**src/rtl/risc_core_mc.sv**
```systemverilog
// risc_core_mc: multi-cycle 16-bit-instruction RISC core with DATA_W-wide
// datapath. FSM (FETCH/EXEC/MEM/HALTED), PC, IR, 8-entry register file and
// ALU in one module. Instruction and data memories use req/ack handshakes.
// Optional feature macro: RISC_CORE_MC_TRAP_EN (opcodes 11-14 trap to
// err/halt when defined; they execute as NOP when undefined).
//
// Handshake: the core raises req and holds it, with address/write data/
// direction stable, until the memory returns ack in a cycle where req is
// high; the transfer completes on that cycle's rising edge and req drops in
// the following cycle. An ack seen while req is low is ignored.
module risc_core_mc #(
   parameter int DATA_W    = 16,
   parameter int IMEM_SIZE = 32
) (
   input  logic              clk,
   input  logic              rst,
   output logic              imem_req,
   output logic [15:0]       imem_addr,
   input  logic              imem_ack,
   input  logic [15:0]       imem_rdata,
   output logic              dmem_req,
   output logic              dmem_wr,
   output logic [DATA_W-1:0] dmem_addr,
   output logic [DATA_W-1:0] dmem_wdata,
   input  logic              dmem_ack,
   input  logic [DATA_W-1:0] dmem_rdata,
   output logic              halt,
   output logic              err,
   output logic [1:0]        o_dbg_state
);

   typedef enum logic [1:0] {
      S_FETCH  = 2'd0,
      S_EXEC   = 2'd1,
      S_MEM    = 2'd2,
      S_HALTED = 2'd3
   } state_t;

   localparam logic [3:0] OP_NOP  = 4'd0;
   localparam logic [3:0] OP_ADD  = 4'd1;
   localparam logic [3:0] OP_SUB  = 4'd2;
   localparam logic [3:0] OP_AND  = 4'd3;
   localparam logic [3:0] OP_OR   = 4'd4;
   localparam logic [3:0] OP_XOR  = 4'd5;
   localparam logic [3:0] OP_ADDI = 4'd6;
   localparam logic [3:0] OP_LD   = 4'd7;
   localparam logic [3:0] OP_ST   = 4'd8;
   localparam logic [3:0] OP_BLTZ = 4'd9;
   localparam logic [3:0] OP_JMP  = 4'd10;
   localparam logic [3:0] OP_HALT = 4'd15;

   // 17 bits so an IMEM_SIZE of 65536 still compares correctly
   localparam logic [16:0] IMEM_LIM = 17'(IMEM_SIZE);

   state_t              r_state;
   logic [15:0]         r_pc;
   logic [15:0]         r_ir;
   logic [DATA_W-1:0]   r_regs [8];
   logic                r_dmem_req;
   logic                r_dmem_wr;
   logic [DATA_W-1:0]   r_dmem_addr;
   logic [DATA_W-1:0]   r_dmem_wdata;
   logic                r_halt;
`ifdef RISC_CORE_MC_TRAP_EN
   logic                r_err;
`endif

   logic [3:0]          w_op;
   logic [2:0]          w_rd;
   logic [2:0]          w_rs;
   logic [2:0]          w_rt;
   logic [11:0]         w_imm12;
   logic [DATA_W-1:0]   w_sx_imm;
   logic [15:0]         w_sx_imm16;
   logic [DATA_W-1:0]   w_rs_val;
   logic [DATA_W-1:0]   w_rt_val;
   logic [DATA_W-1:0]   w_rd_val;
   logic [DATA_W-1:0]   w_alu;
   logic [15:0]         w_pc_inc;
   logic                w_pc_ok;

   assign w_op       = r_ir[15:12];
   assign w_rd       = r_ir[11:9];
   assign w_rs       = r_ir[8:6];
   assign w_rt       = r_ir[5:3];
   assign w_imm12    = r_ir[11:0];
   assign w_sx_imm   = {{(DATA_W-6){r_ir[5]}}, r_ir[5:0]};
   assign w_sx_imm16 = {{10{r_ir[5]}}, r_ir[5:0]};

   // r0 reads as zero regardless of array contents
   assign w_rs_val = (w_rs == 3'd0) ? '0 : r_regs[w_rs];
   assign w_rt_val = (w_rt == 3'd0) ? '0 : r_regs[w_rt];
   assign w_rd_val = (w_rd == 3'd0) ? '0 : r_regs[w_rd];

   assign w_pc_inc = r_pc + 16'd1;
   assign w_pc_ok  = ({1'b0, r_pc} < IMEM_LIM);

   // Fetch request is decoded from state so it is up in the first cycle
   // after reset release; reset forces it low immediately.
   assign imem_req    = (r_state == S_FETCH) && w_pc_ok && !rst;
   assign imem_addr   = r_pc;
   assign dmem_req    = r_dmem_req;
   assign dmem_wr     = r_dmem_wr;
   assign dmem_addr   = r_dmem_addr;
   assign dmem_wdata  = r_dmem_wdata;
   assign halt        = r_halt;
   assign o_dbg_state = r_state;
`ifdef RISC_CORE_MC_TRAP_EN
   assign err = r_err;
`else
   assign err = 1'b0;
`endif

   // ALU result; also forms the effective address for LD/ST
   always_comb begin
      w_alu = '0;
      case (w_op)
         OP_ADD:                 w_alu = w_rs_val + w_rt_val;
         OP_SUB:                 w_alu = w_rs_val - w_rt_val;
         OP_AND:                 w_alu = w_rs_val & w_rt_val;
         OP_OR:                  w_alu = w_rs_val | w_rt_val;
         OP_XOR:                 w_alu = w_rs_val ^ w_rt_val;
         OP_ADDI, OP_LD, OP_ST:  w_alu = w_rs_val + w_sx_imm;
         default:                w_alu = '0;
      endcase
   end

   // Core FSM: sequencing, PC/IR, register file and data-memory request
   always_ff @(posedge clk) begin
      if (rst) begin
         r_state      <= S_FETCH;
         r_pc         <= 16'd0;
         r_ir         <= 16'd0;
         r_dmem_req   <= 1'b0;
         r_dmem_wr    <= 1'b0;
         r_dmem_addr  <= '0;
         r_dmem_wdata <= '0;
         r_halt       <= 1'b0;
`ifdef RISC_CORE_MC_TRAP_EN
         r_err        <= 1'b0;
`endif
         for (int i = 0; i < 8; i++) r_regs[i] <= '0;
      end else begin
         case (r_state)
            S_FETCH: begin
               if (!w_pc_ok) begin
                  r_halt  <= 1'b1;
                  r_state <= S_HALTED;
               end else if (imem_ack) begin
                  r_ir    <= imem_rdata;
                  r_state <= S_EXEC;
               end
            end
            S_EXEC: begin
               case (w_op)
                  OP_ADD, OP_SUB, OP_AND, OP_OR, OP_XOR, OP_ADDI: begin
                     if (w_rd != 3'd0) r_regs[w_rd] <= w_alu;
                     r_pc    <= w_pc_inc;
                     r_state <= S_FETCH;
                  end
                  OP_LD, OP_ST: begin
                     r_dmem_req  <= 1'b1;
                     r_dmem_addr <= w_alu;
                     r_dmem_wr   <= (w_op == OP_ST);
                     if (w_op == OP_ST) r_dmem_wdata <= w_rd_val;
                     r_state     <= S_MEM;
                  end
                  OP_BLTZ: begin
                     r_pc    <= w_rs_val[DATA_W-1] ? (w_pc_inc + w_sx_imm16) : w_pc_inc;
                     r_state <= S_FETCH;
                  end
                  OP_JMP: begin
                     r_pc    <= {4'd0, w_imm12};
                     r_state <= S_FETCH;
                  end
                  OP_HALT: begin
                     r_halt  <= 1'b1;
                     r_state <= S_HALTED;
                  end
`ifdef RISC_CORE_MC_TRAP_EN
                  4'd11, 4'd12, 4'd13, 4'd14: begin
                     // PC stays on the offending word for post-mortem
                     r_err   <= 1'b1;
                     r_halt  <= 1'b1;
                     r_state <= S_HALTED;
                  end
`endif
                  default: begin
                     r_pc    <= w_pc_inc;
                     r_state <= S_FETCH;
                  end
               endcase
            end
            S_MEM: begin
               if (dmem_ack && r_dmem_req) begin
                  if (!r_dmem_wr && (w_rd != 3'd0)) r_regs[w_rd] <= dmem_rdata;
                  r_dmem_req <= 1'b0;
                  r_dmem_wr  <= 1'b0;
                  r_pc       <= w_pc_inc;
                  r_state    <= S_FETCH;
               end
            end
            default: begin
               r_state <= S_HALTED;
            end
         endcase
      end
   end

endmodule

```
**config.mk**
```make
export PLATFORM = asap7
export DESIGN_NAME = risc_core_mc
export DESIGN_NICKNAME = d
export VERILOG_FILES = /design/src/rtl/risc_core_mc.sv
export SDC_FILE = /design/constraint.sdc
export NUM_CORES = 1
export LEC_CHECK = 0
export BUFFER_PORTS_ARGS = -buffer_cell BUFx3_ASAP7_75t_R
export CORE_ASPECT_RATIO = 0.75
export CORE_MARGIN = 2.5
export CORE_UTILIZATION = 49
export CORNER = TC
export CTS_CLUSTER_SIZE = 24
export DETAILED_ROUTE_END_ITERATION = 16
export MAX_ROUTING_LAYER = M5
export PLACE_DENSITY_LB_ADDON = 0.15
export SLEW_MARGIN = 20
export SYNTH_ARGS = -nofsm -noshare
export SYNTH_HDL_FRONTEND = slang
export SYNTH_SLANG_ARGS = --single-unit
```
**constraint.sdc**
```tcl
# times in ps, capacitances in fF
create_clock -name clk -period 1080 [get_ports clk]
set_input_delay 54 -clock clk [delete_from_list [all_inputs] [get_ports clk]]
set_output_delay 54 -clock clk [all_outputs]
set_load 0.5 [all_outputs]
```
**asap7_excerpts/config.mk**
```make
# Some lines of asap7/config.mk
# A value set with ?= is a default, which the design's own settings replace.
export DONT_USE_CELLS          = *x1p*_ASAP7* *xp*_ASAP7*
export DONT_USE_CELLS          += SDF* ICG*
export IO_PLACER_H             ?= M4
export IO_PLACER_V             ?= M5
export MIN_ROUTING_LAYER       ?= M2
export MIN_CLK_ROUTING_LAYER   ?= M4
export MAX_ROUTING_LAYER       ?= M7
```
**asap7_excerpts/tech.lef**
```lef
# Some lines of asap7/lef/asap7_tech_1x_201209.lef
LAYER M1
  TYPE ROUTING ;
  DIRECTION VERTICAL ;
  PITCH 0.036 ;
  WIDTH 0.018 ;
END M1
LAYER M2
  TYPE ROUTING ;
  DIRECTION HORIZONTAL ;
  WIDTH 0.018 ;
  PITCH 0.045 0.036 ;
END M2
LAYER M3
  TYPE ROUTING ;
  DIRECTION VERTICAL ;
  PITCH 0.036 ;
  WIDTH 0.018 ;
END M3
LAYER M4
  TYPE ROUTING ;
  DIRECTION HORIZONTAL ;
  PITCH 0.048 ;
  WIDTH 0.024 ;
END M4
LAYER M5
  TYPE ROUTING ;
  DIRECTION VERTICAL ;
  PITCH 0.048 ;
  WIDTH 0.024 ;
END M5
LAYER M6
  TYPE ROUTING ;
  DIRECTION HORIZONTAL ;
  PITCH 0.064 ;
  WIDTH 0.032 ;
END M6
LAYER M7
  TYPE ROUTING ;
  DIRECTION VERTICAL ;
  PITCH 0.064 ;
  WIDTH 0.032 ;
  TYPE ROUTING ;
  DIRECTION VERTICAL ;
END M7
# Some lines of asap7/lef/asap7sc7p5t_28_R_1x_220121a.lef
SITE asap7sc7p5t
  CLASS CORE ;
  SIZE 0.054 BY 0.270 ;
END asap7sc7p5t
```
**asap7_excerpts/setRC.tcl**
```tcl
# Some lines of asap7/setRC.tcl
# Resistance in kohm and capacitance in fF, per um of wire. Final timing uses extracted values instead.
set_layer_rc -layer M2 -resistance 4.62311E-02 -capacitance 1.84542E-01
set_layer_rc -layer M3 -resistance 3.63251E-02 -capacitance 1.53955E-01
set_layer_rc -layer M4 -resistance 2.03083E-02 -capacitance 1.89434E-01
set_layer_rc -layer M5 -resistance 1.93005E-02 -capacitance 1.71593E-01
set_layer_rc -layer M6 -resistance 1.18619E-02 -capacitance 1.76146E-01
set_layer_rc -layer M7 -resistance 1.25311E-02 -capacitance 1.47030E-01
set_wire_rc -signal -resistance 3.23151E-02 -capacitance 1.73323E-01
set_wire_rc -clock -resistance 5.13971E-02 -capacitance 1.44549E-01
```
**asap7_excerpts/cells.lib**
```liberty
/* An excerpt, not the whole library; the values are those that the flow read. It holds, for a
   selection of cell families, the type with the most total area after synthesis (run 1). It also
   covers part of the worst setup path after layout (run 1). Some of that path's arcs have their
   delay table, in full. Where several tables fit an arc's edges, the slowest sets its delay; tables
   that set no delay on this path are left out. All files have the units and conditions of the
   first. Everything else is left out. */
/* asap7/lib/NLDM/asap7sc7p5t_AO_RVT_TT_nldm_211120.lib.gz */
library (asap7sc7p5t_AO_RVT_TT_nldm_211120) {
  delay_model : table_lookup;
  capacitive_load_unit (1,ff);
  leakage_power_unit : "1pW";
  time_unit : "1ps";
  voltage_unit : "1V";
  nom_temperature : 25;
  nom_voltage : 0.7;
  operating_conditions (PVT_0P7V_25C) {
    process : 1;
    temperature : 25;
    voltage : 0.7;
  }
  lu_table_template (delay_template_7x7_x1) {
    variable_1 : input_net_transition;
    variable_2 : total_output_net_capacitance;
  }
  cell (AO21x1_ASAP7_75t_R) {
    area : 0.08748;
    leakage_power () {
      value : 121.333;
    }
    pin (Y) {
      direction : output;
      function : "(A1 * A2) + (B)";
    }
    pin (A1) {
      direction : input;
      capacitance : 0.556025;
    }
    pin (A2) {
      direction : input;
      capacitance : 0.57002;
    }
    pin (B) {
      direction : input;
      capacitance : 0.570737;
    }
  }
  cell (AO221x1_ASAP7_75t_R) {
    area : 0.1458;
    pin (Y) {
      direction : output;
      function : "(A1 * A2) + (B1 * B2) + (C)";
      timing () {
        related_pin : "C";
        timing_sense : positive_unate;
        timing_type : combinational;
        when : "(A1 * !A2 * B1 * !B2)";
        cell_fall (delay_template_7x7_x1) {
          index_1 ("5, 10, 20, 40, 80, 160, 320");
          index_2 ("0.72, 1.44, 2.88, 5.76, 11.52, 23.04, 46.08");
          values ( \
            "29.3357, 32.9187, 38.8571, 49.1869, 68.3254, 105.827, 180.539", \
            "30.5744, 34.1732, 40.1273, 50.4464, 69.597, 107.093, 181.801", \
            "33.0316, 36.6469, 42.5917, 52.9165, 72.0667, 109.566, 184.281", \
            "37.7708, 41.3825, 47.3508, 57.5929, 76.772, 114.264, 188.982", \
            "45.1711, 48.9458, 55.1423, 65.6682, 84.9871, 122.51, 197.221", \
            "55.6067, 59.6719, 66.0975, 76.8383, 96.315, 134.085, 208.878", \
            "70.2011, 74.6807, 81.5841, 92.6948, 112.337, 150.068, 225.149" \
          );
        }
      }
    }
    pin (A1) {
      direction : input;
      capacitance : 0.47191;
    }
    pin (A2) {
      direction : input;
      capacitance : 0.437606;
    }
    pin (B1) {
      direction : input;
      capacitance : 0.517836;
    }
    pin (B2) {
      direction : input;
      capacitance : 0.484954;
    }
    pin (C) {
      direction : input;
      capacitance : 0.481658;
    }
  }
}
/* asap7/lib/NLDM/asap7sc7p5t_OA_RVT_TT_nldm_211120.lib.gz */
library (asap7sc7p5t_OA_RVT_TT_nldm_211120) {
  cell (OA21x2_ASAP7_75t_R) {
    area : 0.10206;
    leakage_power () {
      value : 177.822;
    }
    pin (Y) {
      direction : output;
      function : "(A1 * B) + (A2 * B)";
    }
    pin (A1) {
      direction : input;
      capacitance : 0.554684;
    }
    pin (A2) {
      direction : input;
      capacitance : 0.584891;
    }
    pin (B) {
      direction : input;
      capacitance : 0.572654;
    }
  }
}
/* asap7/lib/NLDM/asap7sc7p5t_SEQ_RVT_TT_nldm_220123.lib */
library (asap7sc7p5t_SEQ_RVT_TT_nldm_220123) {
  cell (DFFHQNx1_ASAP7_75t_R) {
    area : 0.2916;
    leakage_power () {
      value : 229.737;
    }
    pin (QN) {
      direction : output;
      function : "IQN";
    }
    pin (CLK) {
      direction : input;
      capacitance : 0.474736;
    }
    pin (D) {
      direction : input;
      capacitance : 0.558822;
    }
    ff (IQN,IQNN) {
      clocked_on : "CLK";
      next_state : "!D";
    }
  }
}
/* asap7/lib/NLDM/asap7sc7p5t_SIMPLE_RVT_TT_nldm_211120.lib.gz */
library (asap7sc7p5t_SIMPLE_RVT_TT_nldm_211120) {
  lu_table_template (delay_template_7x7_x1) {
    variable_1 : input_net_transition;
    variable_2 : total_output_net_capacitance;
  }
  cell (FAx1_ASAP7_75t_R) {
    area : 0.20412;
    pin (CON) {
      direction : output;
      function : "(!A * !B) + (!A * !CI) + (!B * !CI)";
      timing () {
        related_pin : "A";
        timing_sense : negative_unate;
        timing_type : combinational;
        when : "(B * !CI)";
        cell_rise (delay_template_7x7_x1) {
          index_1 ("5, 10, 20, 40, 80, 160, 320");
          index_2 ("0.72, 1.44, 2.88, 5.76, 11.52, 23.04, 46.08");
          values ( \
            "19.4293, 25.1288, 36.4655, 59.0284, 104.088, 194.151, 374.189", \
            "21.0477, 26.8016, 38.1244, 60.7281, 105.803, 195.86, 375.887", \
            "23.9436, 29.6903, 41.0582, 63.6835, 108.712, 198.79, 378.818", \
            "29.1153, 35.0914, 46.5197, 69.115, 114.216, 204.349, 384.382", \
            "36.5732, 43.8283, 56.6794, 79.5396, 124.83, 215.014, 395.104", \
            "46.9623, 56.0466, 71.9696, 99.0218, 146.441, 236.38, 416.66", \
            "61.0116, 73.0329, 93.7554, 127.577, 184.178, 279.716, 459.814" \
          );
        }
      }
    }
    pin (SN) {
      direction : output;
      function : "(A * B * !CI) + (A * !B * CI) + (!A * B * CI) + (!A * !B * !CI)";
    }
    pin (A) {
      direction : input;
      capacitance : 1.82696;
    }
    pin (B) {
      direction : input;
      capacitance : 1.99671;
    }
    pin (CI) {
      direction : input;
      capacitance : 1.49446;
    }
  }
  cell (NAND2x1_ASAP7_75t_R) {
    area : 0.08748;
    leakage_power () {
      value : 91.2355;
    }
    pin (Y) {
      direction : output;
      function : "(!A) + (!B)";
    }
    pin (A) {
      direction : input;
      capacitance : 0.990183;
    }
    pin (B) {
      direction : input;
      capacitance : 0.990331;
    }
  }
}
```
Use of the excerpt's cells after synthesis (run 1).
Instances and area: DFFHQNx1 (count 190, area 55.404 µm²); OA21x2 (count 212, area 21.637 µm²); AO21x1 (count 175, area 15.309 µm²); NAND2x1 (count 152, area 13.297 µm²); AO221x1 (count 21, area 3.062 µm²); FAx1 (count 6, area 1.225 µm²); types not in the excerpt (39) (count 1307, area 127.065 µm²); all cells (count 2063, area 236.998 µm²).

Cell delays on the worst setup path of the routed design (run 1). With extracted wires. A load is pins plus wire; the timer also models wire resistance, so a delay can differ from the table's value at that load.

Path type: register -> register. Clock arrival at the launching flip-flop: 85.7 ps.

Arcs: DFFHQNx1 (arc CLK -> QN, edge in and out rise -> rise, wire delay to the input 0.0 ps, input slew 17.1 ps, fanout 19, load capacitance 15.32 fF, arc delay 114.4 ps); INVx1 (arc A -> Y, edge in and out rise -> fall, wire delay to the input 2.6 ps, input slew 148.8 ps, fanout 14, load capacitance 12.19 fF, arc delay 90.4 ps); OR3x1 (arc C -> Y, edge in and out fall -> fall, wire delay to the input 1.1 ps, input slew 113.6 ps, fanout 1, load capacitance 0.65 fF, arc delay 43.0 ps); BUFx3 (arc A -> Y, edge in and out fall -> fall, wire delay to the input 0.0 ps, input slew 13.1 ps, fanout 20, load capacitance 18.68 fF, arc delay 36.2 ps); OA211x2 (arc B -> Y, edge in and out fall -> fall, wire delay to the input 6.7 ps, input slew 55.2 ps, fanout 5, load capacitance 4.25 fF, arc delay 59.9 ps); XOR2x2 (arc A -> Y, edge in and out fall -> fall, wire delay to the input 0.6 ps, input slew 26.2 ps, fanout 1, load capacitance 0.64 fF, arc delay 30.8 ps); AO221x1 (arc B1 -> Y, edge in and out fall -> fall, wire delay to the input 0.0 ps, input slew 10.1 ps, fanout 1, load capacitance 1.84 fF, arc delay 33.4 ps); FAx1 (arc A -> CON, edge in and out fall -> rise, wire delay to the input 0.0 ps, input slew 20.6 ps, fanout 2, load capacitance 1.75 fF, arc delay 32.3 ps); INVx1 (arc A -> Y, edge in and out rise -> fall, wire delay to the input 0.1 ps, input slew 51.4 ps, fanout 2, load capacitance 2.28 fF, arc delay 23.8 ps); OA211x2 (arc B -> Y, edge in and out fall -> fall, wire delay to the input 0.1 ps, input slew 27.6 ps, fanout 1, load capacitance 0.59 fF, arc delay 40.7 ps); AO221x1 (arc C -> Y, edge in and out fall -> fall, wire delay to the input 0.0 ps, input slew 13.6 ps, fanout 1, load capacitance 1.33 fF, arc delay 34.4 ps); OA31x2 (arc A3 -> Y, edge in and out fall -> fall, wire delay to the input 0.1 ps, input slew 16.8 ps, fanout 1, load capacitance 0.78 fF, arc delay 25.2 ps); AO21x1 (arc A2 -> Y, edge in and out fall -> fall, wire delay to the input 0.1 ps, input slew 10.9 ps, fanout 2, load capacitance 1.60 fF, arc delay 24.1 ps); OA211x2 (arc B -> Y, edge in and out fall -> fall, wire delay to the input 0.1 ps, input slew 15.8 ps, fanout 2, load capacitance 1.25 fF, arc delay 38.2 ps); OA211x2 (arc A1 -> Y, edge in and out fall -> fall, wire delay to the input 0.1 ps, input slew 14.6 ps, fanout 4, load capacitance 4.77 fF, arc delay 41.2 ps); OA31x2 (arc A2 -> Y, edge in and out fall -> fall, wire delay to the input 1.9 ps, input slew 29.6 ps, fanout 5, load capacitance 4.98 fF, arc delay 37.1 ps); OA211x2 (arc A1 -> Y, edge in and out fall -> fall, wire delay to the input 0.7 ps, input slew 26.7 ps, fanout 2, load capacitance 1.41 fF, arc delay 36.8 ps); OR4x1 (arc C -> Y, edge in and out fall -> fall, wire delay to the input 0.1 ps, input slew 18.6 ps, fanout 7, load capacitance 5.40 fF, arc delay 58.1 ps); AO32x1 (arc B2 -> Y, edge in and out fall -> fall, wire delay to the input 2.1 ps, input slew 50.1 ps, fanout 1, load capacitance 0.65 fF, arc delay 42.3 ps).

Arrival time: 944.8 ps. Data required time: 1152.9 ps. Path slack: 208.2 ps.

==> run metrics, run 1 <==
hold depth 3; Worst VDD drop 1740 uV; worst reg-to-reg setup slack 208 ps; #FFs+latches synth 190; type of origin of the critical path flip-flop; Overflow after GRT 0; sequential share of power 23.8%; drt wl/cell 3.18 microns; cell-internal power 0.692 mW; Tightest Pin Transition 238 ps; CP max stage delay 114 ps; grt M2 use 27.1%; Iter 0 DRT Violations 583; post-route minimum period 872 ps; vias in the first global route 17,100; FFs w/ async S/R, synth 0%; WL final 7100 microns; cell area after synthesis 237 sq um; Max Slew Vio Count 0; Gate power share 55.0%; count of different cell masters after synthesis 45; Synth Flop Type DFFHQNx1; die area 731 sq um; RR Endpoint r_regs[7][14]; Worst setup EP type flip-flop; synth warn 1; Core ar. 472 sq um; CP required 1153 ps; clock network power share 21.2%; M4 Resource Use GR 3.01%; fin crit share 80.7%; global-route wire length before repair 10,300 microns; Crit Path Class reg -> reg; Max Cap Viol 0; Min-Delay Path Class in -> reg; Slew HR 25.6%; M3 Usage GRT 21.9%; final hold violation count 0; leading area contributor after synthesis DFFHQNx1; reported net switching power 0.522 mW; Vias/cell 9.14; reg2reg start r_ir[5]; HPWL Detailed 4890 microns; Routability Congestion 0.654; Synth area leaders DFFHQNx1, OA21x2, OA211x2; DRC viols 0; Synth top cells by count INVx1, OA21x2, DFFHQNx1, OA211x2, AO21x1; net count after synthesis 2,105; M4 wire length 859 microns; WL M2 2720 microns; post-cts resize count 0; Sum Neg Setup Slack 0 ps; Area Growth Syn to Fin 5.37%; Sw Ratio 43.0%; # setup viols final 0; Arrival @ worst endpoint 945 ps; Clock Sinks 190; Place WS 236 ps; skew final 10.1 ps; share of cells above drive strength 1 39.0%; WL M3 3360 microns; CP max FO 20; final net count 2,088; most common cell in the synthesized netlist INVx1; chip width 30.4 microns; DP Area 239 sq um; GRT Util Overall 14.5%; Pwr per Cell Area 4860 mW/mm^2; fmax 1150 MHz; CP top delay family compound AO/OA/AOI/OAI gates; CTS tree done; leak pwr 271 nW; Clock Path Buffers 2; row cnt 69; syn avg cell area 0.115 sq um; ordered cell list for the critical path INVx1, OR3x1, BUFx3, OA211x2, XOR2x2, AO221x1, FAx1, INVx1, OA211x2, AO221x1, OA31x2, AO21x1, OA211x2, OA211x2, OA31x2, OA211x2, OR4x1, AO32x1; n_diodes 0; Starting Density 50.2%; post-synthesis sequential area ratio 23.4%; Port Buffers 89; post-synth top area share 23.4%; cells after synthesis 2,063; HP Start imem_rdata[6]; IO Pins 91; crit path buf inv count 3; DR pass1 iterations 4; final setup margin 208 ps; Root Buffer BUFx8; Worst-Skew Late Latency 86 ps; outcome complete, no violations; Num CTS Buffers 17; die span in y 24.0 microns; H-tree lvl count 4; Most Crowded Layer GR M2; CP max stage cell DFFHQNx1; Worst R2R Path Depth 18; Antenna Nets Post-Route 0; routed vias 20,400; Worst-path clk slew 17 ps; Power Total 1.21 mW; largest net degree at the start of global routing 65; fin area 250 sq um; RSZ-0062 raised after global routing false; cell mode on critical path OA211x2
==> cell usage in the layout, fill, tap and decap left out, types with 5 or more instances in the layout <==
cell        n
AND2x2     95
AND3x1     65
AND4x1     22
AND5x1     13
AO211x2    16
AO21x1    175
AO221x1    21
AO31x2     16
AO32x1     28
AOI211x1   14
AOI21x1    13
AOI221x1    7
AOI22x1     5
BUFx16f    16
BUFx2      18
BUFx24      5
BUFx3     111
BUFx6f      6
DFFHQNx1  186
FAx1        6
INVx1     216
MAJx2      10
NAND2x1   152
NAND3x1     5
NOR2x1     54
NOR3x1      6
OA211x2   176
OA21x2    212
OA22x2     13
OA31x2     10
OAI21x1    82
OR2x2      37
OR3x1     146
OR4x1      22
OR5x1       9
XNOR2x2    33
XOR2x2      9
==> what timing repair did <==
action                                 CTS  global route
endpoints found under the hold margin   24             0
setup buffers                            0             0
hold buffers                            16             0
==> flip-flops by register name, summed over array words and instances, names as in the netlist, named ones only <==
register     flops
r_regs         112
dmem_addr       16
dmem_wdata      16
halt             1
dmem_wr          1
dmem_req         1
imem_addr       16
r_ir            16
o_dbg_state      2
==> layout make-up <==
type | count | area [sq um]
Fill cell | 2580 | 222
Timing Repair Buffer | 133 | 11.8
Clock buffer | 27 | 8.08
Clock inverter | 5 | 0.744
Sequential cell | 190 | 55.5
Inverter | 218 | 9.56
Tap cell | 173 | 5.04
Tie cell | 1 | 0.0437
Multi-Input combinational cell | 1485 | 159
==> worst register-to-register path: cells and delay by family (launching register included) <==
family | cells | stage delay, ps
and+or+nand+nor | 2 | 102
DFF | 1 | 114
AOI/OAI and AO/OA | 11 | 425
buffers and inverters | 3 | 153
adders and majority gates | 1 | 32
xor gates and xnor gates | 1 | 31
==> layer usage <==
| metal | part of all wire [%] | vias up |
|---|---|---|
| M7 | 0 | - |
| M6 | 0 | 0 |
| M5 | 2.2 | 0 |
| M4 | 12 | 189 |
| M3 | 47 | 1616 |
| M2 | 38 | 11300 |
| M1 | - | 7336 |
==> logic make-up after synthesis <==
logic type,synth area share [%]
AOI/OAI and AO/OA,39.2
xor gates and xnor gates,2.84
adders and majority gates,1.07
buffers and inverters,9.50
DFF,23.4
other,0.0185
and+or+nand+nor,24.0
==> stage by stage <==
stage / hold WS [ps] / util [%] / instances
3_3_place_gp: 53.5 / 50.7 / 2180
3_5_place_dp: 53.6 / 50.7 / 2180
2_1_floorplan: 51.9 / - / 2063
6_report: 16.5 / 52.9 / 2232
4_1_cts: 7.62 / 52.8 / 2228
5_1_grt: 13.3 / 52.9 / 2232
==> worst max path at each step <==
stage,start,to,slack (ps),cells past startpoint
after floorplan,flip-flop,r_regs[1][14],304,22
after global placement,r_ir[5],r_regs[6][14],243,18
after detailed placement,r_ir[5],r_regs[6][14],236,18
after CTS,r_ir[5],r_regs[6][14],219,18
after global routing,r_ir[5],r_regs[3][14],191,18
final,r_ir[5],r_regs[7][14],208,18
==> power groups by stage <==
stage / combinational [mW] / clock [mW] / sequential (mW)
2_1_floorplan: 0.599 / 0 / 0.273
3_3_place_gp: 0.647 / 0 / 0.295
3_5_place_dp: 0.652 / 0 / 0.296
4_1_cts: 0.655 / 0.258 / 0.289
5_1_grt: 0.689 / 0.265 / 0.291
6_report: 0.667 / 0.258 / 0.289
No activity file was read; power rests on OpenSTA's default activity.
==> run 2: changes to the inputs <==
--- a/config.mk
+++ b/config.mk
@@ -5,6 +5,7 @@
 export SDC_FILE = /design/constraint.sdc
 export NUM_CORES = 1
 export LEC_CHECK = 0
+export ABC_AREA = 1
 export BUFFER_PORTS_ARGS = -buffer_cell BUFx3_ASAP7_75t_R
 export CORE_ASPECT_RATIO = 0.75
 export CORE_MARGIN = 2.5
==> constraint.sdc (replaced) <==
# times in ps, capacitances in fF
create_clock -name clk -period 890 [get_ports clk]
set_input_delay 44.5 -clock clk [delete_from_list [all_inputs] [get_ports clk]]
set_output_delay 44.5 -clock clk [all_outputs]
set_load 0.5 [all_outputs]
==> run 2 against run 1 <==
Effect of this change: synthesized cell count is 3.5% lower; combinational power decreased by 3.3%; register-to-register slack lost 66 ps; sequential power increased by 14%; routed wire length decreased by 6.3%; worst setup slack lost 66 ps; die area decreased by 4.4%; design area is 4.5% lower; cell count down 2.8%; clock power increased by 7%; via count fell by 10%; global-route usage fell by 0.11 points.
==> run metrics, run 2 <==
outcome complete, no violations; Sw Ratio 46.0% (+3.0 points); CP max stage delay 118 ps (+4 ps); GRT Util Overall 14.4% (-0.11 points); post-synth top area share 24.7% (+1.3 points); cell area after synthesis 224 sq um (-5.4%); final setup margin 142 ps (-66.5 ps); Synth top cells by count INVx1, NAND2x1, DFFHQNx1, AO21x1, NOR2x1; Gate power share 51.6% (-3.4 points); CP max FO 46 (+130%); Clock Sinks 190 (unchanged); WL M2 2620 microns (-3.8%); net count after synthesis 2,033 (-3.4%); most frequent cells in the layout INVx1, NAND2x1, DFFHQNx1; M4 wire length 875 microns (+1.9%); routed vias 18,300 (-10%); final net count 2,064 (-1.1%); die area 698 sq um (-4.4%); ordered cell list for the critical path INVx4, NAND2x1, NAND2x1, AOI21x1, NAND2x1, AND2x2, OR3x1, NAND2x1, FAx1, INVx1, FAx1, AOI21x1, OAI21x1, OAI21x1, NAND2x1, NOR2x1, OAI21x1, NAND2x1, OAI21x1, AOI21x1, OAI21x1; Post-Route Utilization 53.6% (+0.63 points); Worst setup EP type flip-flop; WL M3 3040 microns (-9.7%); fmax 1340 MHz (+17%); synth warn 1 (unchanged); leading area contributor after synthesis DFFHQNx1; die span in y 23.5 microns (-2.2%); DR pass1 iterations 5 (+1); Num CTS Buffers 17 (unchanged); final hold violation count 0 (unchanged); Synth Flop Type DFFHQNx1; global-route wire length before repair 9610 microns (-6.6%); CP top delay family simple AND/OR/NAND/NOR gates; post-synthesis sequential area ratio 24.7% (+1.3 points); syn avg cell area 0.113 sq um (-2.0%); largest net degree at the start of global routing 56 (-14%); row cnt 67 (-2.9%); DRC viols 0 (unchanged); chip width 29.7 microns (-2.3%); FFs w/ async S/R, synth 0% (unchanged); type of origin of the critical path flip-flop; Overflow after GRT 0 (unchanged); cells after synthesis 1,991 (-3.5%); Power Total 1.25 mW (+3.0%); clock network power share 22.1% (+0.9 points); Root Buffer BUFx8; Post-CTS Setup Bufs 0 (unchanged); Crit Path Class reg -> reg; Area Growth Syn to Fin 6.44%; HPWL Detailed 4740 microns (-3.2%); n_diodes 0 (unchanged); Slew HR 18.0% (-7.6 points); Tightest Pin Transition 263 ps (+24.4 ps); Max Cap Viol 0 (unchanged); sequential share of power 26.3% (+2.5 points); fin area 239 sq um (-4.5%); Finished Layout Cells 2,169 (-2.8%); Reg with most FFs r_regs; Arrival @ worst endpoint 806 ps (-138 ps); count of different cell masters after synthesis 41 (-8.9%); area of the multi-input gates 147 sq um (-7.9%); Antenna Nets Post-Route 0 (unchanged); WL final 6650 microns (-6.3%); fillers 2,362 (-8.4%); Core ar. 445 sq um (-5.6%); vias in the first global route 15,600 (-8.7%); CP max stage cell DFFHQNx3; Vias/cell 8.44 (-7.7%); #FFs+latches synth 190 (unchanged); Synth area leaders DFFHQNx1, NAND2x1, OAI21x1; hold buffers post-CTS 18 (+2); # setup viols final 0 (unchanged); commonest non-fill, non-tap cell in the layout INVx1; CTS tree done; reported net switching power 0.575 mW (+10%); max FFs per register 112 (unchanged); Clock Path Buffers 2 (unchanged); placed cell count 2,119 (-2.8%); Port Buffers 89 (unchanged); Worst-Skew Late Latency 88 ps (+3 ps); Worst-path clk slew 16 ps (about the same); IO Pins 91 (unchanged); Pwr per Cell Area 5240 mW/mm^2 (+7.8%); Routability Congestion 0.694 (+6.1%); Iter 0 DRT Violations 411 (-30%); FF+latch area 55.5 sq um (about the same); cell mode on critical path NAND2x1; drt wl/cell 3.07 microns (-3.6%); Worst VDD drop 2180 uV (+25%); fin crit share 84.1% (+3.4 points); Min-Delay Path Class in -> reg; most common cell in the synthesized netlist INVx1; leak pwr 241 nW (-11%); post-route minimum period 748 ps (-124 ps); Sum Neg Setup Slack 0 ps (unchanged); skew final 12.8 ps (+2.77 ps); WHS 8.82 ps (-7.68 ps); crit path buf inv count 2 (-1); Place WS 163 ps (-73.0 ps); DP Area 228 sq um (-4.5%); RSZ-0062 raised after global routing false; Max Slew Vio Count 0 (unchanged); post-cts resize count 0 (unchanged); Starting Density 50.3% (+0.084 points); share of cells above drive strength 1 25.6% (-13 points); CP required 948 ps (-205 ps); cell-internal power 0.675 mW (-2.5%); H-tree lvl count 4 (unchanged)
==> run 2: path summary, 6_finish.rpt <==
kind / start / to / slack [ps] / depth (start not counted)
worst min register to register: r_regs[3][10] / r_regs[3][10] / 60 / 1
worst max-delay path: flip-flop / r_regs[7][15] / 142 / 21
worst max register to register: flip-flop / r_regs[7][15] / 142 / 21
worst min-delay path: imem_rdata[0] / r_ir[0] / 9 / 3
==> run 2: logic make-up (layout without fill, tap and decap cells) <==
kind of cell | count (synthesis) | count (layout) | share of synthesized area [%]
AOI/OAI and AO/OA | 767 | 767 | 38.1
and+or+nand+nor | 587 | 587 | 24.0
buffers and inverters | 402 | 446 | 9.88
DFF | 190 | 190 | 24.7
xor gates and xnor gates | 38 | 38 | 2.73
adders and majority gates | 6 | 6 | 0.546
other | 1 | 1 | 0.0195
==> run 2: routing by layer <==
metal | part of all wire, % | vias to the layer above | track usage, %
M5 | 1.8 | 0 | 1.58
M3 | 46 | 1340 | 21.0
M4 | 13 | 107 | 3.81
M2 | 39 | 10100 | 27.2
M6 | 0 | 0 | -
M1 | - | 6717 | -
M7 | 0 | - | -
==> run 2: power groups by stage <==
stage	clock, mW	sequential, mW	combinational, mW
global route	0.285	0.330	0.666
detailed placement	0	0.337	0.633
floorplan	0	0.321	0.563
global placement	0	0.337	0.629
finish	0.276	0.329	0.645
CTS	0.276	0.328	0.636
==> run 2: layout make-up <==
class                   instances  share of cell area, %
tie cells                       1                 0.0183
repair buffers                127                   4.57
multi-input cells            1398                   61.4
inverters                     287                   5.35
well taps                     134                   1.64
flip-flops and latches        190                   23.3
clock buffers                  18                   2.41
clock inverters                14                   1.33
==> run 2: worst min-delay path: cells and delay by family <==
kind | cells | cell delay, ps
buf+inv | 2 | 31
compound gates | 1 | 30
